<file path="config.mk">
export PLATFORM = asap7
export DESIGN_NAME = instruction_fetch_unit_flat
export DESIGN_NICKNAME = d
export VERILOG_FILES = /design/src/rtl/instruction_fetch_unit_if.sv /design/src/rtl/instruction_fetch_unit.sv /design/src/flat_wrapper.sv
export SDC_FILE = /design/constraint.sdc
export NUM_CORES = 1
export LEC_CHECK = 0
export ABC_AREA = 0
export BUFFER_PORTS_ARGS = -buffer_cell BUFx2_ASAP7_75t_R
export CAP_MARGIN = 5
export CORE_MARGIN = 2
export CORE_UTILIZATION = 50
export CORNER = TC
export DETAILED_ROUTE_END_ITERATION = 6
export MAX_ROUTING_LAYER = M5
export PLACE_DENSITY = 0.76
export SLEW_MARGIN = 15
export SYNTH_ARGS = -nofsm -noshare
export SYNTH_HDL_FRONTEND = slang
export SYNTH_SLANG_ARGS = --single-unit
</file>
<file path="constraint.sdc">
# times in ps, capacitances in fF
create_clock -name Clock -period 395 [get_ports Clock]
set_input_delay 39.5 -clock Clock [delete_from_list [all_inputs] [get_ports Clock]]
set_output_delay 39.5 -clock Clock [all_outputs]
set_load 1 [all_outputs]
</file>
<file path="src/rtl/instruction_fetch_unit_if.sv">
// Fetch-unit bus: instruction-memory request, issue handshake to decode
// and redirect input from execute.
interface instruction_fetch_unit_if #(
   parameter int ADDR_WIDTH  = 24,
   parameter int INSTR_WIDTH = 24
);
   logic                   ImemReq;
   logic [ADDR_WIDTH-1:0]  ImemAddr;
   logic                   ImemAck;
   logic [INSTR_WIDTH-1:0] ImemData;
   logic                   InstrValid;
   logic                   InstrReady;
   logic [INSTR_WIDTH-1:0] Instr;
   logic [ADDR_WIDTH-1:0]  InstrPC;
   logic [3:0]             OPCODE;
   logic                   InstrIllegal;
   logic                   Redirect;
   logic [ADDR_WIDTH-1:0]  RedirectPC;
   logic                   Halted;

   modport master (
      output ImemReq,
      output ImemAddr,
      input  ImemAck,
      input  ImemData,
      output InstrValid,
      input  InstrReady,
      output Instr,
      output InstrPC,
      output OPCODE,
      output InstrIllegal,
      input  Redirect,
      input  RedirectPC,
      output Halted
   );

   modport slave (
      input  ImemReq,
      input  ImemAddr,
      output ImemAck,
      output ImemData,
      input  InstrValid,
      output InstrReady,
      input  Instr,
      input  InstrPC,
      input  OPCODE,
      input  InstrIllegal,
      output Redirect,
      output RedirectPC,
      input  Halted
   );
endinterface

</file>
<file path="src/rtl/instruction_fetch_unit.sv">
// Instruction fetch front end: PC, req/ack memory fetch, valid/ready issue,
// redirect handling and HALT stop.
module instruction_fetch_unit #(
   parameter int                    ADDR_WIDTH  = 24,
   parameter int                    INSTR_WIDTH = 24,
   parameter logic [ADDR_WIDTH-1:0] RESET_PC    = '0
) (
   input  logic                      Clock,
   input  logic                      Reset,
   instruction_fetch_unit_if.master  bus
);

   typedef enum logic [2:0] {
      S_IDLE,
      S_FETCH,
      S_ISSUE,
      S_DRAIN,
      S_HALT
   } state_e;

   localparam logic [3:0] OP_HALT = 4'hF;

   state_e                 state_q, state_d;
   logic [ADDR_WIDTH-1:0]  pc_q, pc_d;
   logic [ADDR_WIDTH-1:0]  pend_q, pend_d;
   logic [ADDR_WIDTH-1:0]  ipc_q, ipc_d;
   logic [INSTR_WIDTH-1:0] instr_q, instr_d;
   logic [3:0]             opcode;
   logic                   legal;

   assign opcode = instr_q[INSTR_WIDTH-1 -: 4];

   always_ff @(posedge Clock) begin
      if (Reset) begin
         state_q <= S_IDLE;
         pc_q    <= RESET_PC;
         pend_q  <= '0;
         ipc_q   <= '0;
         instr_q <= '0;
      end else begin
         state_q <= state_d;
         pc_q    <= pc_d;
         pend_q  <= pend_d;
         ipc_q   <= ipc_d;
         instr_q <= instr_d;
      end
   end

   // pc_q is the live request address in both FETCH and DRAIN,
   // so it must only move when the request completes.
   always_comb begin
      state_d = state_q;
      pc_d    = pc_q;
      pend_d  = pend_q;
      ipc_d   = ipc_q;
      instr_d = instr_q;
      unique case (state_q)
         S_IDLE: begin
            if (bus.Redirect) pc_d = bus.RedirectPC;
            state_d = S_FETCH;
         end
         S_FETCH: begin
            if (bus.Redirect) begin
               if (bus.ImemAck) begin
                  pc_d = bus.RedirectPC;
               end else begin
                  pend_d  = bus.RedirectPC;
                  state_d = S_DRAIN;
               end
            end else if (bus.ImemAck) begin
               instr_d = bus.ImemData;
               ipc_d   = pc_q;
               pc_d    = pc_q + 1'b1;
               state_d = S_ISSUE;
            end
         end
         S_DRAIN: begin
            if (bus.ImemAck) begin
               pc_d    = bus.Redirect ? bus.RedirectPC : pend_q;
               state_d = S_FETCH;
            end else if (bus.Redirect) begin
               pend_d = bus.RedirectPC;
            end
         end
         S_ISSUE: begin
            if (bus.Redirect) begin
               pc_d    = bus.RedirectPC;
               state_d = S_FETCH;
            end else if (bus.InstrReady) begin
               state_d = (opcode == OP_HALT) ? S_HALT : S_FETCH;
            end
         end
         S_HALT: begin
            if (bus.Redirect) begin
               pc_d    = bus.RedirectPC;
               state_d = S_FETCH;
            end
         end
         default: state_d = S_IDLE;
      endcase
   end

   always_comb begin
      legal = 1'b0;
      unique case (opcode)
         4'h1, 4'h2, 4'h3,
         4'h4, 4'h6, 4'hF: legal = 1'b1;
         default:          legal = 1'b0;
      endcase
   end

   assign bus.ImemReq      = (state_q == S_FETCH) || (state_q == S_DRAIN);
   assign bus.ImemAddr     = pc_q;
   assign bus.InstrValid   = (state_q == S_ISSUE);
   assign bus.Instr        = instr_q;
   assign bus.InstrPC      = ipc_q;
   assign bus.OPCODE       = opcode;
   assign bus.InstrIllegal = bus.InstrValid & ~legal;
   assign bus.Halted       = (state_q == S_HALT);

endmodule

</file>
<file path="src/flat_wrapper.sv">
// flat-port wrapper written by rule: the top's interface ports become plain ports
module instruction_fetch_unit_flat 
#(
   parameter int                    ADDR_WIDTH  = 24,
   parameter int                    INSTR_WIDTH = 24,
   parameter logic [ADDR_WIDTH-1:0] RESET_PC    = '0
)
  (Clock, Reset, bus_ImemReq, bus_ImemAddr, bus_ImemAck, bus_ImemData, bus_InstrValid, bus_InstrReady, bus_Instr, bus_InstrPC, bus_OPCODE, bus_InstrIllegal, bus_Redirect, bus_RedirectPC, bus_Halted);
  instruction_fetch_unit_if #(.ADDR_WIDTH(ADDR_WIDTH), .INSTR_WIDTH(INSTR_WIDTH)) bus_i ();
  input  logic Clock;
  input  logic Reset;
  output wire logic [$bits(bus_i.ImemReq)-1:0] bus_ImemReq;
  output wire logic [$bits(bus_i.ImemAddr)-1:0] bus_ImemAddr;
  input wire logic [$bits(bus_i.ImemAck)-1:0] bus_ImemAck;
  input wire logic [$bits(bus_i.ImemData)-1:0] bus_ImemData;
  output wire logic [$bits(bus_i.InstrValid)-1:0] bus_InstrValid;
  input wire logic [$bits(bus_i.InstrReady)-1:0] bus_InstrReady;
  output wire logic [$bits(bus_i.Instr)-1:0] bus_Instr;
  output wire logic [$bits(bus_i.InstrPC)-1:0] bus_InstrPC;
  output wire logic [$bits(bus_i.OPCODE)-1:0] bus_OPCODE;
  output wire logic [$bits(bus_i.InstrIllegal)-1:0] bus_InstrIllegal;
  input wire logic [$bits(bus_i.Redirect)-1:0] bus_Redirect;
  input wire logic [$bits(bus_i.RedirectPC)-1:0] bus_RedirectPC;
  output wire logic [$bits(bus_i.Halted)-1:0] bus_Halted;
  assign bus_ImemReq = bus_i.ImemReq;
  assign bus_ImemAddr = bus_i.ImemAddr;
  assign bus_i.ImemAck = bus_ImemAck;
  assign bus_i.ImemData = bus_ImemData;
  assign bus_InstrValid = bus_i.InstrValid;
  assign bus_i.InstrReady = bus_InstrReady;
  assign bus_Instr = bus_i.Instr;
  assign bus_InstrPC = bus_i.InstrPC;
  assign bus_OPCODE = bus_i.OPCODE;
  assign bus_InstrIllegal = bus_i.InstrIllegal;
  assign bus_i.Redirect = bus_Redirect;
  assign bus_i.RedirectPC = bus_RedirectPC;
  assign bus_Halted = bus_i.Halted;
  instruction_fetch_unit #(.ADDR_WIDTH(ADDR_WIDTH), .INSTR_WIDTH(INSTR_WIDTH), .RESET_PC(RESET_PC)) u_core (.Clock(Clock), .Reset(Reset), .bus(bus_i));
endmodule
</file>
=== After elaboration in Yosys (flattened, before gate mapping) ===
Cells that the tools add are included.

* Bitwise logic cells: 3
* Reductions and logical operators: 10
* Multiplexer cells: 21
* Add/subtract/negate cells: 1
* Eq/ne operators: 20

{| class="wikitable"
|+ Operators with widths
! operator !! number
|-
| 24-bit two-way mux || 9
|-
| 24-bit case mux with 3 select lines || 1
|-
| 24-bit case mux with 2 select lines || 1
|-
| 24-bit by 1-bit adder with 24-bit output (second input constant) || 1
|-
| 3-bit two-way mux || 8
|-
| 3-bit case mux with 5 select lines || 1
|-
| 2-bit != test (second input constant) || 6
|-
| 3-bit != test (second input constant) || 3
|-
| 4-bit by 2-bit == test with 1-bit output (second input constant) || 2
|-
| 4-bit by 3-bit == test with 1-bit output (second input constant) || 2
|-
| 4-bit AND reduction || 2
|-
| 3-bit by 2-bit == test with 1-bit output (second input constant) || 2
|-
| 6-bit OR reduction || 1
|-
| 5-bit AND reduction || 1
|-
| 4-bit by 1-bit == test with 1-bit output (second input constant) || 1
|-
| 4-bit == test (second input constant) || 1
|-
| 3-bit by 1-bit == test with 1-bit output (second input constant) || 1
|-
| 3-bit == test (second input constant) || 1
|-
| 3-bit logical NOT || 1
|-
| 3-bit AND reduction || 1
|-
| 3-bit nonzero test || 1
|-
| 3-bit OR reduction || 1
|-
| 2-bit by 1-bit != test with 1-bit output (second input constant) || 1
|-
| 1-bit inverter || 2
|-
| other kinds (4) || 4
|}

* Output and inout bits: 80
* Register bits after elaboration: 99
* Bits of input ports: 53
* Word-level logic and storage cells: 60

=== Longest topological paths before layout ===
Gate-level depths: netlist of the first run.

* Word-level depth: 5
* Mapped depth: 8

=== Worst setup path before layout of the first run ===
Ideal clock, no wire load.

* Path type: register to register
* From: reg u_core.pc_q[0], in the netlist u_core.bus.ImemAddr[0]
* To: reg u_core.pc_q[17], in the netlist u_core.bus.ImemAddr[17]
* Required time: 374.3 ps
* Arrival time: 264.2 ps
* Clock period less this slack: 284.9 ps
* Slack: 110.1 ps
* Library setup time: 20.7 ps
* Cell stages (with the launch flop): 8
* Path buffers: 2
* Cell sequence: DFFHQNx1 OR4x1 BUFx3 OR2x2 BUFx4f OA31x2 OR4x1 OAI21x1

* Word-level cells in the longest chain between the ends: 4

{| class="wikitable"
|+ Ends and longest elaborated chain
! item !! RTL line !! source
|-
| from (decl) || instruction_fetch_unit.sv:24 || <nowiki>logic [ADDR_WIDTH-1:0] pc_q, pc_d;</nowiki>
|-
| from (signal assigned) || instruction_fetch_unit.sv:42 || <nowiki>pc_q <= pc_d;</nowiki>
|-
| 24-bit by 1-bit adder with 24-bit output || instruction_fetch_unit.sv:73 || <nowiki>pc_d = pc_q + 1'b1;</nowiki>
|-
| 24-bit two-way mux || instruction_fetch_unit.sv:70 || <nowiki>end else if (bus.ImemAck) begin</nowiki>
|-
| 24-bit two-way mux || instruction_fetch_unit.sv:63 || <nowiki>if (bus.Redirect) begin</nowiki>
|-
| 24-bit case mux with 3 select lines || instruction_fetch_unit.sv:57 || <nowiki>unique case (state_q)</nowiki>
|}

Every way passes these cells. The select of a mux whose other input is x is not followed.
A chain may end at the register's enable or synchronous reset.

=== Worst setup path in the final report of the first run ===
* From: reg u_core.state_q[0]
* To: reg u_core.pc_q[12], in the netlist u_core.bus.ImemAddr[12]

* Word-level cells in the longest chain between the ends: 4
* Elaborated cells on any way between the ends: 12
* Those cells by class: eq/ne: 7; mux: 1; reduce/logical: 4

{| class="wikitable"
|+ Ends and longest elaborated chain
! item !! RTL line !! source
|-
| from (decl) || instruction_fetch_unit.sv:23 || <nowiki>state_e state_q, state_d;</nowiki>
|-
| from (signal assigned) || instruction_fetch_unit.sv:41 || <nowiki>state_q <= state_d;</nowiki>
|-
| 3-bit == test (tied with other cells) || instruction_fetch_unit.sv:57 ||
|-
| 3-bit OR reduction (no line) || - ||
|-
| 2-bit by 1-bit != test with 1-bit output (no line) / 3-bit nonzero test (equally long branches) || - ||
|-
| 4-bit AND reduction (no line) || - ||
|}

Parallel ways exist; a longest one is shown, timed or not.

==> results of run 1 <==
-- cell type report --
| class | count | area share [%] |
|---|---|---|
| multi-input combinational | 359 | 43.14 |
| sequential | 99 | 33.30 |
| tap | 88 | 2.960 |
| clock inverter | 1 | 0.08409 |
| inverter | 96 | 4.944 |
| clock buffer | 14 | 2.573 |
| timing repair buffer | 152 | 13.00 |
-- final timing paths --
check | end | slack [ps] | start | cells past startpoint
setup / recovery | u_core.bus.ImemAddr[12]$_SDFFE_PP0P_ | 21 | u_core.state_q[0]$_SDFFE_PP0P_ | 5
setup reg to reg | u_core.bus.ImemAddr[12]$_SDFFE_PP0P_ | 21 | u_core.state_q[0]$_SDFFE_PP0P_ | 5
hold reg to reg | u_core.bus.ImemAddr[12]$_SDFFE_PP0P_ | 63 | u_core.bus.ImemAddr[12]$_SDFFE_PP0P_ | 1
hold / removal | u_core.pend_q[22]$_SDFFE_PP0P_ | 3 | bus_RedirectPC[22] | 2
-- synth_stat cells, drive strengths merged (8+ instances only) --
master	number	area (µm²)
DFFHQN	99	28.87
INV	96	4.272
OA211	86	10.03
OR3	62	5.424
BUF	57	4.593
NAND2	41	3.587
AO21	39	3.412
OA21	22	2.245
OR4	18	1.837
OAI21	12	1.400
AOI21	11	1.283
OR2	11	0.9623
AND3	10	0.8748
OR5	8	0.9331
-- layer usage --
metal	up-vias	wire, µm	track usage [%]
M4	87	219	2.791
M5	0	102	3.079
M7	-	0	-
M6	0	0	-
M2	3263	717	20.02
M3	475	799	14.41
M1	2351	-	-
-- layout by cell type (no fill, tap or decap), types with 4 or more instances in the layout --
| master | instances |
|---|---|
| BUFx3 | 8 |
| AO32x1 | 7 |
| NOR2x1 | 6 |
| AND2x2 | 4 |
| OR5x1 | 8 |
| BUFx4 | 9 |
| BUFx2 | 143 |
| OA211x2 | 86 |
| INVx1 | 92 |
| AO21x1 | 39 |
| OA21x2 | 22 |
| NAND2x1 | 41 |
| OR2x2 | 11 |
| OA31x2 | 4 |
| DFFHQNx1 | 99 |
| OAI21x1 | 12 |
| AND3x1 | 10 |
| AOI21x1 | 11 |
| OR4x1 | 18 |
| AOI221x1 | 5 |
| OR3x1 | 62 |
-- flip-flops by register name, summed over array words and instances (netlist names) --
| register | cells |
|---|---|
| u_core.state_q | 3 |
| u_core.bus.ImemAddr | 24 |
| u_core.pend_q | 24 |
| u_core.bus.InstrPC | 24 |
| u_core.bus.Instr | 24 |
-- logic make-up after synthesis --
| logic type | count (synthesis) | synth area share (%) |
|---|---|---|
| and+or+nand+nor | 165 | 20.07 |
| DFF | 99 | 38.42 |
| xor gates and xnor gates | 2 | 0.4269 |
| buffers and inverters | 153 | 11.80 |
| AOI/OAI and AO/OA | 192 | 29.28 |
-- power breakdown --
part | internal [mW] | switching, mW
logic | 0.0739 | 0.0765
clock network | 0.112 | 0.0995
registers | 0.324 | 0.0174
total | 0.510 | 0.193
==> impl_metrics.py, run 1 <==
metrics = {
    "layout": {
        "drive_gt1_share_pct": 41.61,
        "area_growth_pct": 15.39,
        "diodes": 0,
        "final_net_count": 770,
        "design_area_um2": 86.69,
        "final_core_util_pct": 59.79,
        "multi_input_area_um2": 37.40,
        "regArea_um2": 28.87,
        "fillers": 790,
        "final_cells": 809,
    },
    "logic_synthesis": {
        "avgSynthCellArea_um2": 0.1230,
        "syn_nets": 664,
        "netlist_instances": 611,
        "yosys_register_bits": 99,
        "synth.cell_area_um2": 75.13,
        "yosys.cell_types.count": 32,
        "synthArstFlopShare_pct": 0,
        "synthFlopType": "DFFHQNx1",
        "yosysWarnings": 1,
        "synth-seq-area-share_pct": 38.42,
    },
    "clocking": {
        "cts_hold_buf": 0,
        "cts_tree": "built",
        "htreeDepth": 3,
        "cts_setup_buffers": 0,
        "clk_pin_slew_ps": 29,
        "clock-root-buffer": "BUFx4",
        "clock-sinks": 99,
        "cts_resized": 0,
        "clk_path_buf_depth": 2,
        "numCtsBuffers": 9,
        "clk_latency_ps": 67,
    },
    "placed_design": {
        "dpl_worst_slack_ps": 29.03,
        "io_buffers": 132,
        "dp_cells": 783,
        "dp_hpwl_um": 1360,
        "routabilityCongestion": 0.6576,
        "dpl_cell_area_um2": 83.59,
    },
    "floorplan": {
        "pin_count": 133,
        "dieArea_um2": 264.3,
        "rows": 44,
        "die_width_um": 16.26,
        "core_area_um2": 145.0,
        "initial_core_util_pct": 51.82,
        "die_h_um": 16.26,
    },
    "global_routing": {
        "grt_max_degree": 59,
        "track_usage_pct": 10.69,
        "overflow": 0,
        "grt_first_pass_wirelength_um": 2827,
        "first_global_vias": 5372,
    },
    "drt": {
        "vias": 6176,
        "drt_iter0_markers": 211,
        "drcViolationCount": 0,
        "firstDrtPassIters": 6,
        "ant_nets": 0,
        "routedWlPerCell_um": 2.272,
        "viasPerCell": 7.634,
        "wirelength_um": 1838,
    },
    "timing": {
        "slew_violations": 0,
        "max_freq_mhz": 2673,
        "clock_skew_ps": 4.910,
        "fin_crit_sh_pct": 94.72,
        "fin_worst_hold_slack_ps": 3.175,
        "setup-tns-final_ps": 0,
        "rsz0062_at_grt": "no",
        "min_period_ps": 374.1,
        "hold_viol": 0,
        "setup_viol": 0,
        "worstMarginPinSlew_ps": 209.7,
        "setup_ws_ps": 20.87,
        "relSlewSlack_pct": 34.46,
    },
    "setup_path": {
        "worstSetupStartpointType": "flip-flop",
        "end_kind": "flip-flop",
        "critPathBufInv": 1,
        "cpPeakStageDelay_ps": 101,
        "path_cells": "INVx2 -> OR3x1 -> OAI21x1 -> OA211x2 -> AOI211x1",
        "crit_fanout": 26,
        "critPathKind": "reg2reg",
        "slowest_stage": "DFFHQNx1",
        "critPathTopFamily": "compound AO/OA/AOI/OAI gates",
        "required_ps": 446,
        "critPathArrivalTime_ps": 425,
    },
    "worst_hold_path": {
        "hold_class": "in2reg",
    },
    "power": {
        "p_total_mw": 0.7033,
        "ir_drop_v": 0.002516,
        "leakage_nw": 76.82,
        "power_density_nw_per_um2": 8113,
    },
    "outcome": {
        "outcome": "complete, no violations",
    },
    "run": {
        "maxCapViolCount": 0,
    },
}
Power figures use the tool's default switching activity.
==> run 2: changes to the inputs <==
==> constraint.sdc (replaced) <==
# times in ps, capacitances in fF
create_clock -name Clock -period 400 [get_ports Clock]
set_input_delay 80 -clock Clock [delete_from_list [all_inputs] [get_ports Clock]]
set_output_delay 80 -clock Clock [all_outputs]
set_load 0.5 [all_outputs]
==> impl_metrics.py, run 2 (synthesis results as in run 1) <==
metrics = {
    "setup_path": {
        "critPathBufInv": 2,
        "slowest_stage": "DFFHQNx1",
        "critPathTopFamily": "flip-flops",
        "cpPeakStageDelay_ps": 86,
        "required_ps": 320,
        "end_kind": "output pin",
        "critPathKind": "reg2out",
        "critPathArrivalTime_ps": 279,
        "crit_fanout": 11,
        "worstSetupStartpointType": "flip-flop",
        "path_cells": "BUFx3 -> AND3x1 -> OA211x2 -> BUFx2",
    },
    "layout": {
        "multi_input_area_um2": 37.40,
        "final_cells": 801,
        "regArea_um2": 28.87,
        "final_core_util_pct": 59.20,
        "diodes": 0,
        "design_area_um2": 85.83,
        "final_net_count": 762,
        "drive_gt1_share_pct": 40.95,
        "final_cell_mix": "BUFx2, DFFHQNx1, INVx1",
        "fillers": 779,
        "area_growth_pct": 14.24,
        "mostFrequentLayoutCell": "BUFx2",
    },
    "timing": {
        "setup_viol": 0,
        "setup-tns-final_ps": 0,
        "worstMarginPinSlew_ps": 182.0,
        "fin_worst_hold_slack_ps": 42.38,
        "relSlewSlack_pct": 43.12,
        "fin_crit_sh_pct": 89.70,
        "rsz0062_at_grt": "no",
        "slew_violations": 0,
        "setup_ws_ps": 41.21,
        "max_freq_mhz": 2787,
        "hold_viol": 0,
        "clock_skew_ps": 4.660,
        "min_period_ps": 358.8,
    },
    "worst_hold_path": {
        "hold_class": "in2reg",
    },
    "placed_design": {
        "routabilityCongestion": 0.6576,
        "io_buffers": 132,
        "dpl_worst_slack_ps": 40.93,
        "dp_cells": 786,
        "dpl_cell_area_um2": 83.91,
        "dp_hpwl_um": 1367,
    },
    "floorplan": {
        "pin_count": 133,
        "die_width_um": 16.26,
        "die_h_um": 16.26,
        "core_area_um2": 145.0,
        "initial_core_util_pct": 51.82,
        "rows": 44,
        "dieArea_um2": 264.3,
    },
    "clocking": {
        "clk_latency_ps": 67,
        "htreeDepth": 3,
        "cts_hold_buf": 0,
        "clock-root-buffer": "BUFx4",
        "clk_pin_slew_ps": 28,
        "cts_resized": 0,
        "clk_path_buf_depth": 2,
        "numCtsBuffers": 9,
        "cts_tree": "built",
        "cts_setup_buffers": 0,
        "clock-sinks": 99,
    },
    "power": {
        "clkPwrFrac_pct": 27.6,
        "ir_drop_v": 0.002213,
        "p_seq_share_pct": 50.6,
        "p_sw_mw": 0.1873,
        "power_density_nw_per_um2": 7747,
        "switching_share_pct": 28.16,
        "combPwrFrac_pct": 21.7,
        "leakage_nw": 75.83,
        "p_total_mw": 0.6650,
        "p_int_mw": 0.4776,
    },
    "drt": {
        "routedWlPerCell_um": 2.297,
        "drcViolationCount": 0,
        "viasPerCell": 7.673,
        "firstDrtPassIters": 4,
        "ant_nets": 0,
        "wirelength_um": 1840,
        "vias": 6146,
        "drt_iter0_markers": 211,
    },
    "global_routing": {
        "first_global_vias": 5450,
        "grt_max_degree": 49,
        "grt_first_pass_wirelength_um": 2795,
        "overflow": 0,
        "track_usage_pct": 10.61,
    },
    "run": {
        "maxCapViolCount": 0,
    },
    "outcome": {
        "outcome": "complete, no violations",
    },
}
run 2: cell count changes in the layout (fill, tap and decap cells not counted), sizes merged:
| cell | previous run | this run |
|---|---|---|
| BUF | 166 | 157 |
| INV | 97 | 98 |
run 2: power groups by stage:
stage	Combinational [mW]	Clock (mW)	Sequential [mW]
finish	0.145	0.184	0.337
CTS	0.145	0.186	0.337
global route	0.152	0.193	0.338
detailed placement	0.144	0	0.349
floorplan	0.111	0	0.345
global placement	0.143	0	0.349
run 2: layer usage:
metal	GRT usage, %	share of wire [%]	wire [µm]	up-vias
M6	-	0	0	0
M3	14.50	43	798	445
M7	-	0	0	-
M1	-	-	-	2335
M4	2.450	12	219	95
M5	3.523	6.0	111	0
M2	19.54	39	711	3271
run 2: final cells by class:
type	count	area share (%)
inverters	96	4.994
well taps	88	2.990
clock buffers	13	2.038
repair buffers	144	12.57
clock inverters	2	0.2038
multi-input cells	359	43.57
flip-flops and latches	99	33.63
run 2: path summary, 6_finish.rpt:
kind,startpoint,to,slack (ps),cells past startpoint
max reg2reg,u_core.state_q[2]$_SDFFE_PP0P_,u_core.bus.ImemAddr[22]$_SDFFE_PP0P_,55,5
max,u_core.state_q[0]$_SDFFE_PP0P_,bus_InstrIllegal,41,4
min reg2reg,u_core.bus.ImemAddr[12]$_SDFFE_PP0P_,u_core.bus.ImemAddr[12]$_SDFFE_PP0P_,67,1
min,bus_RedirectPC[10],u_core.pend_q[10]$_SDFFE_PP0P_,42,2
==> run 3: changes to the inputs <==
--- a/config.mk
+++ b/config.mk
@@ -8,12 +8,13 @@
 export ABC_AREA = 0
 export BUFFER_PORTS_ARGS = -buffer_cell BUFx2_ASAP7_75t_R
 export CAP_MARGIN = 5
+export CORE_ASPECT_RATIO = 0.9
 export CORE_MARGIN = 2
-export CORE_UTILIZATION = 50
+export CORE_UTILIZATION = 46
 export CORNER = TC
 export DETAILED_ROUTE_END_ITERATION = 6
 export MAX_ROUTING_LAYER = M5
-export PLACE_DENSITY = 0.76
+export PLACE_DENSITY_LB_ADDON = 0.15
 export SLEW_MARGIN = 15
 export SYNTH_ARGS = -nofsm -noshare
 export SYNTH_HDL_FRONTEND = slang
==> impl_metrics.py, run 3 (synthesis results as in run 1) <==
metrics = {
    "outcome": {
        "outcome": "complete, no violations",
    },
    "timing": {
        "rsz0062_at_grt": "no",
        "clock_skew_ps": 5.676,
        "slew_violations": 0,
        "min_period_ps": 347.4,
        "max_freq_mhz": 2879,
        "relSlewSlack_pct": 41.85,
        "fin_worst_hold_slack_ps": 40.78,
        "setup_viol": 0,
        "hold_viol": 0,
        "worstMarginPinSlew_ps": 186.1,
        "fin_crit_sh_pct": 86.84,
        "setup-tns-final_ps": 0,
    },
    "global_routing": {
        "overflow": 0,
        "track_usage_pct": 10.23,
        "grt_max_degree": 49,
        "first_global_vias": 5325,
        "grt_first_pass_wirelength_um": 2864,
    },
    "clocking": {
        "clk_pin_slew_ps": 31,
        "cts_setup_buffers": 0,
        "clock-root-buffer": "BUFx4",
        "cts_tree": "built",
        "clock-sinks": 99,
        "numCtsBuffers": 9,
        "htreeDepth": 3,
        "clk_path_buf_depth": 2,
        "clk_latency_ps": 68,
        "cts_hold_buf": 0,
        "cts_resized": 0,
    },
    "setup_path": {
        "cpPeakStageDelay_ps": 82,
        "crit_fanout": 26,
        "critPathKind": "reg2reg",
        "slowest_stage": "DFFHQNx1",
        "required_ps": 454,
        "r2r_end": "u_core.bus.ImemAddr[12]$_SDFFE_PP0P_",
        "worstSetupStartpointType": "flip-flop",
        "reg2regPathDepth": 5,
        "critPathTopFamily": "compound AO/OA/AOI/OAI gates",
        "worst-r2r-setup-slack_ps": 53,
        "path_cells": "INVx2 -> OR3x1 -> OAI21x1 -> OA211x2 -> AOI211x1",
        "critPathArrivalTime_ps": 401,
        "end_kind": "flip-flop",
        "critPathBufInv": 1,
        "r2r-start": "u_core.state_q[0]$_SDFFE_PP0P_",
    },
    "drt": {
        "wl_m4_um": 199,
        "drt-m2-wl_um": 791,
        "routedWlPerCell_um": 2.337,
        "vias": 6000,
        "wirelength_um": 1877,
        "dr_wl_m3_um": 785,
        "ant_nets": 0,
        "viasPerCell": 7.472,
        "drt_iter0_markers": 141,
        "firstDrtPassIters": 4,
        "drcViolationCount": 0,
    },
    "floorplan": {
        "initial_core_util_pct": 47.22,
        "core_area_um2": 159.1,
        "die_width_um": 17.47,
        "die_h_um": 16.12,
        "dieArea_um2": 281.7,
        "rows": 44,
        "pin_count": 133,
    },
    "power": {
        "combPwrFrac_pct": 20.3,
        "p_sw_mw": 0.1999,
        "clkPwrFrac_pct": 32.6,
        "ir_drop_v": 0.002993,
        "p_int_mw": 0.5139,
        "p_seq_share_pct": 47.1,
        "leakage_nw": 77.06,
        "switching_share_pct": 28.00,
        "power_density_nw_per_um2": 8245,
    },
    "layout": {
        "fillers": 871,
        "area_growth_pct": 15.23,
        "final_core_util_pct": 54.42,
        "final_cell_mix": "BUFx2, DFFHQNx1, INVx1",
        "multi_input_area_um2": 37.40,
        "drive_gt1_share_pct": 41.12,
        "regArea_um2": 28.87,
        "mostFrequentLayoutCell": "BUFx2",
        "design_area_um2": 86.58,
        "diodes": 0,
        "final_net_count": 763,
        "final_cells": 803,
    },
    "placed_design": {
        "dpl_cell_area_um2": 83.88,
        "io_buffers": 132,
        "routabilityCongestion": 0.6417,
        "dp_hpwl_um": 1414,
        "dp_cells": 787,
    },
    "worst_hold_path": {
        "hold_class": "in2reg",
        "whs_path_depth": 2,
        "hold_path_end": "u_core.pend_q[5]$_SDFFE_PP0P_",
        "hold_start": "bus_RedirectPC[5]",
    },
    "run": {
        "maxCapViolCount": 0,
    },
}
run 3: worst max path at each step:
stage,start,cells after the start,slack [ps],end
detailed placement,bus_Redirect,6,20,u_core.bus.ImemAddr[17]$_SDFFE_PP0P_
floorplan,bus_Redirect,6,112,u_core.bus.ImemAddr[16]$_SDFFE_PP0P_
global route,u_core.state_q[0]$_SDFFE_PP0P_,5,37,u_core.bus.ImemAddr[12]$_SDFFE_PP0P_
global placement,bus_Redirect,6,25,u_core.bus.ImemAddr[12]$_SDFFE_PP0P_
CTS,u_core.state_q[0]$_SDFFE_PP0P_,5,54,u_core.bus.ImemAddr[22]$_SDFFE_PP0P_
finish,u_core.state_q[0]$_SDFFE_PP0P_,5,53,u_core.bus.ImemAddr[12]$_SDFFE_PP0P_
run 3: worst register-to-register path: stages, from the launching register on:
cell and delay, ps:
DFFHQNx1 82, INVx2 30, OR3x1 43, OAI21x1 78, OA211x2 84, AOI211x1 16
run 3: routing by layer:
metal,GRT usage [%],part of all wire (%),vias up
M1,-,-,2338
M2,19.37,42,3189
M3,13.44,42,389
M4,2.979,11,84
M5,2.912,5.3,0
M6,-,0,0
M7,-,0,-
run 3: through the flow:
stage	setup WS, ps	power [mW]
4_1_cts	54.32	0.7178
2_1_floorplan	112.3	0.4562
5_1_grt	37.24	0.7344
3_3_place_gp	24.65	0.4930
3_5_place_dp	19.51	0.4940
6_report	52.63	0.7138
run 3: power groups by stage:
stage,registers (mW),clock network (mW),logic [mW]
floorplan,0.345,0,0.111
global placement,0.349,0,0.144
detailed placement,0.349,0,0.145
CTS,0.336,0.236,0.145
global route,0.338,0.244,0.153
finish,0.336,0.233,0.145
run 3: layout make-up:
cell class | instances | share of cell area, %
multi-input cells | 359 | 43.20
clock inverters | 4 | 0.5389
well taps | 88 | 2.964
repair buffers | 145 | 12.43
inverters | 96 | 4.951
flip-flops and latches | 99 | 33.34
clock buffers | 12 | 2.577
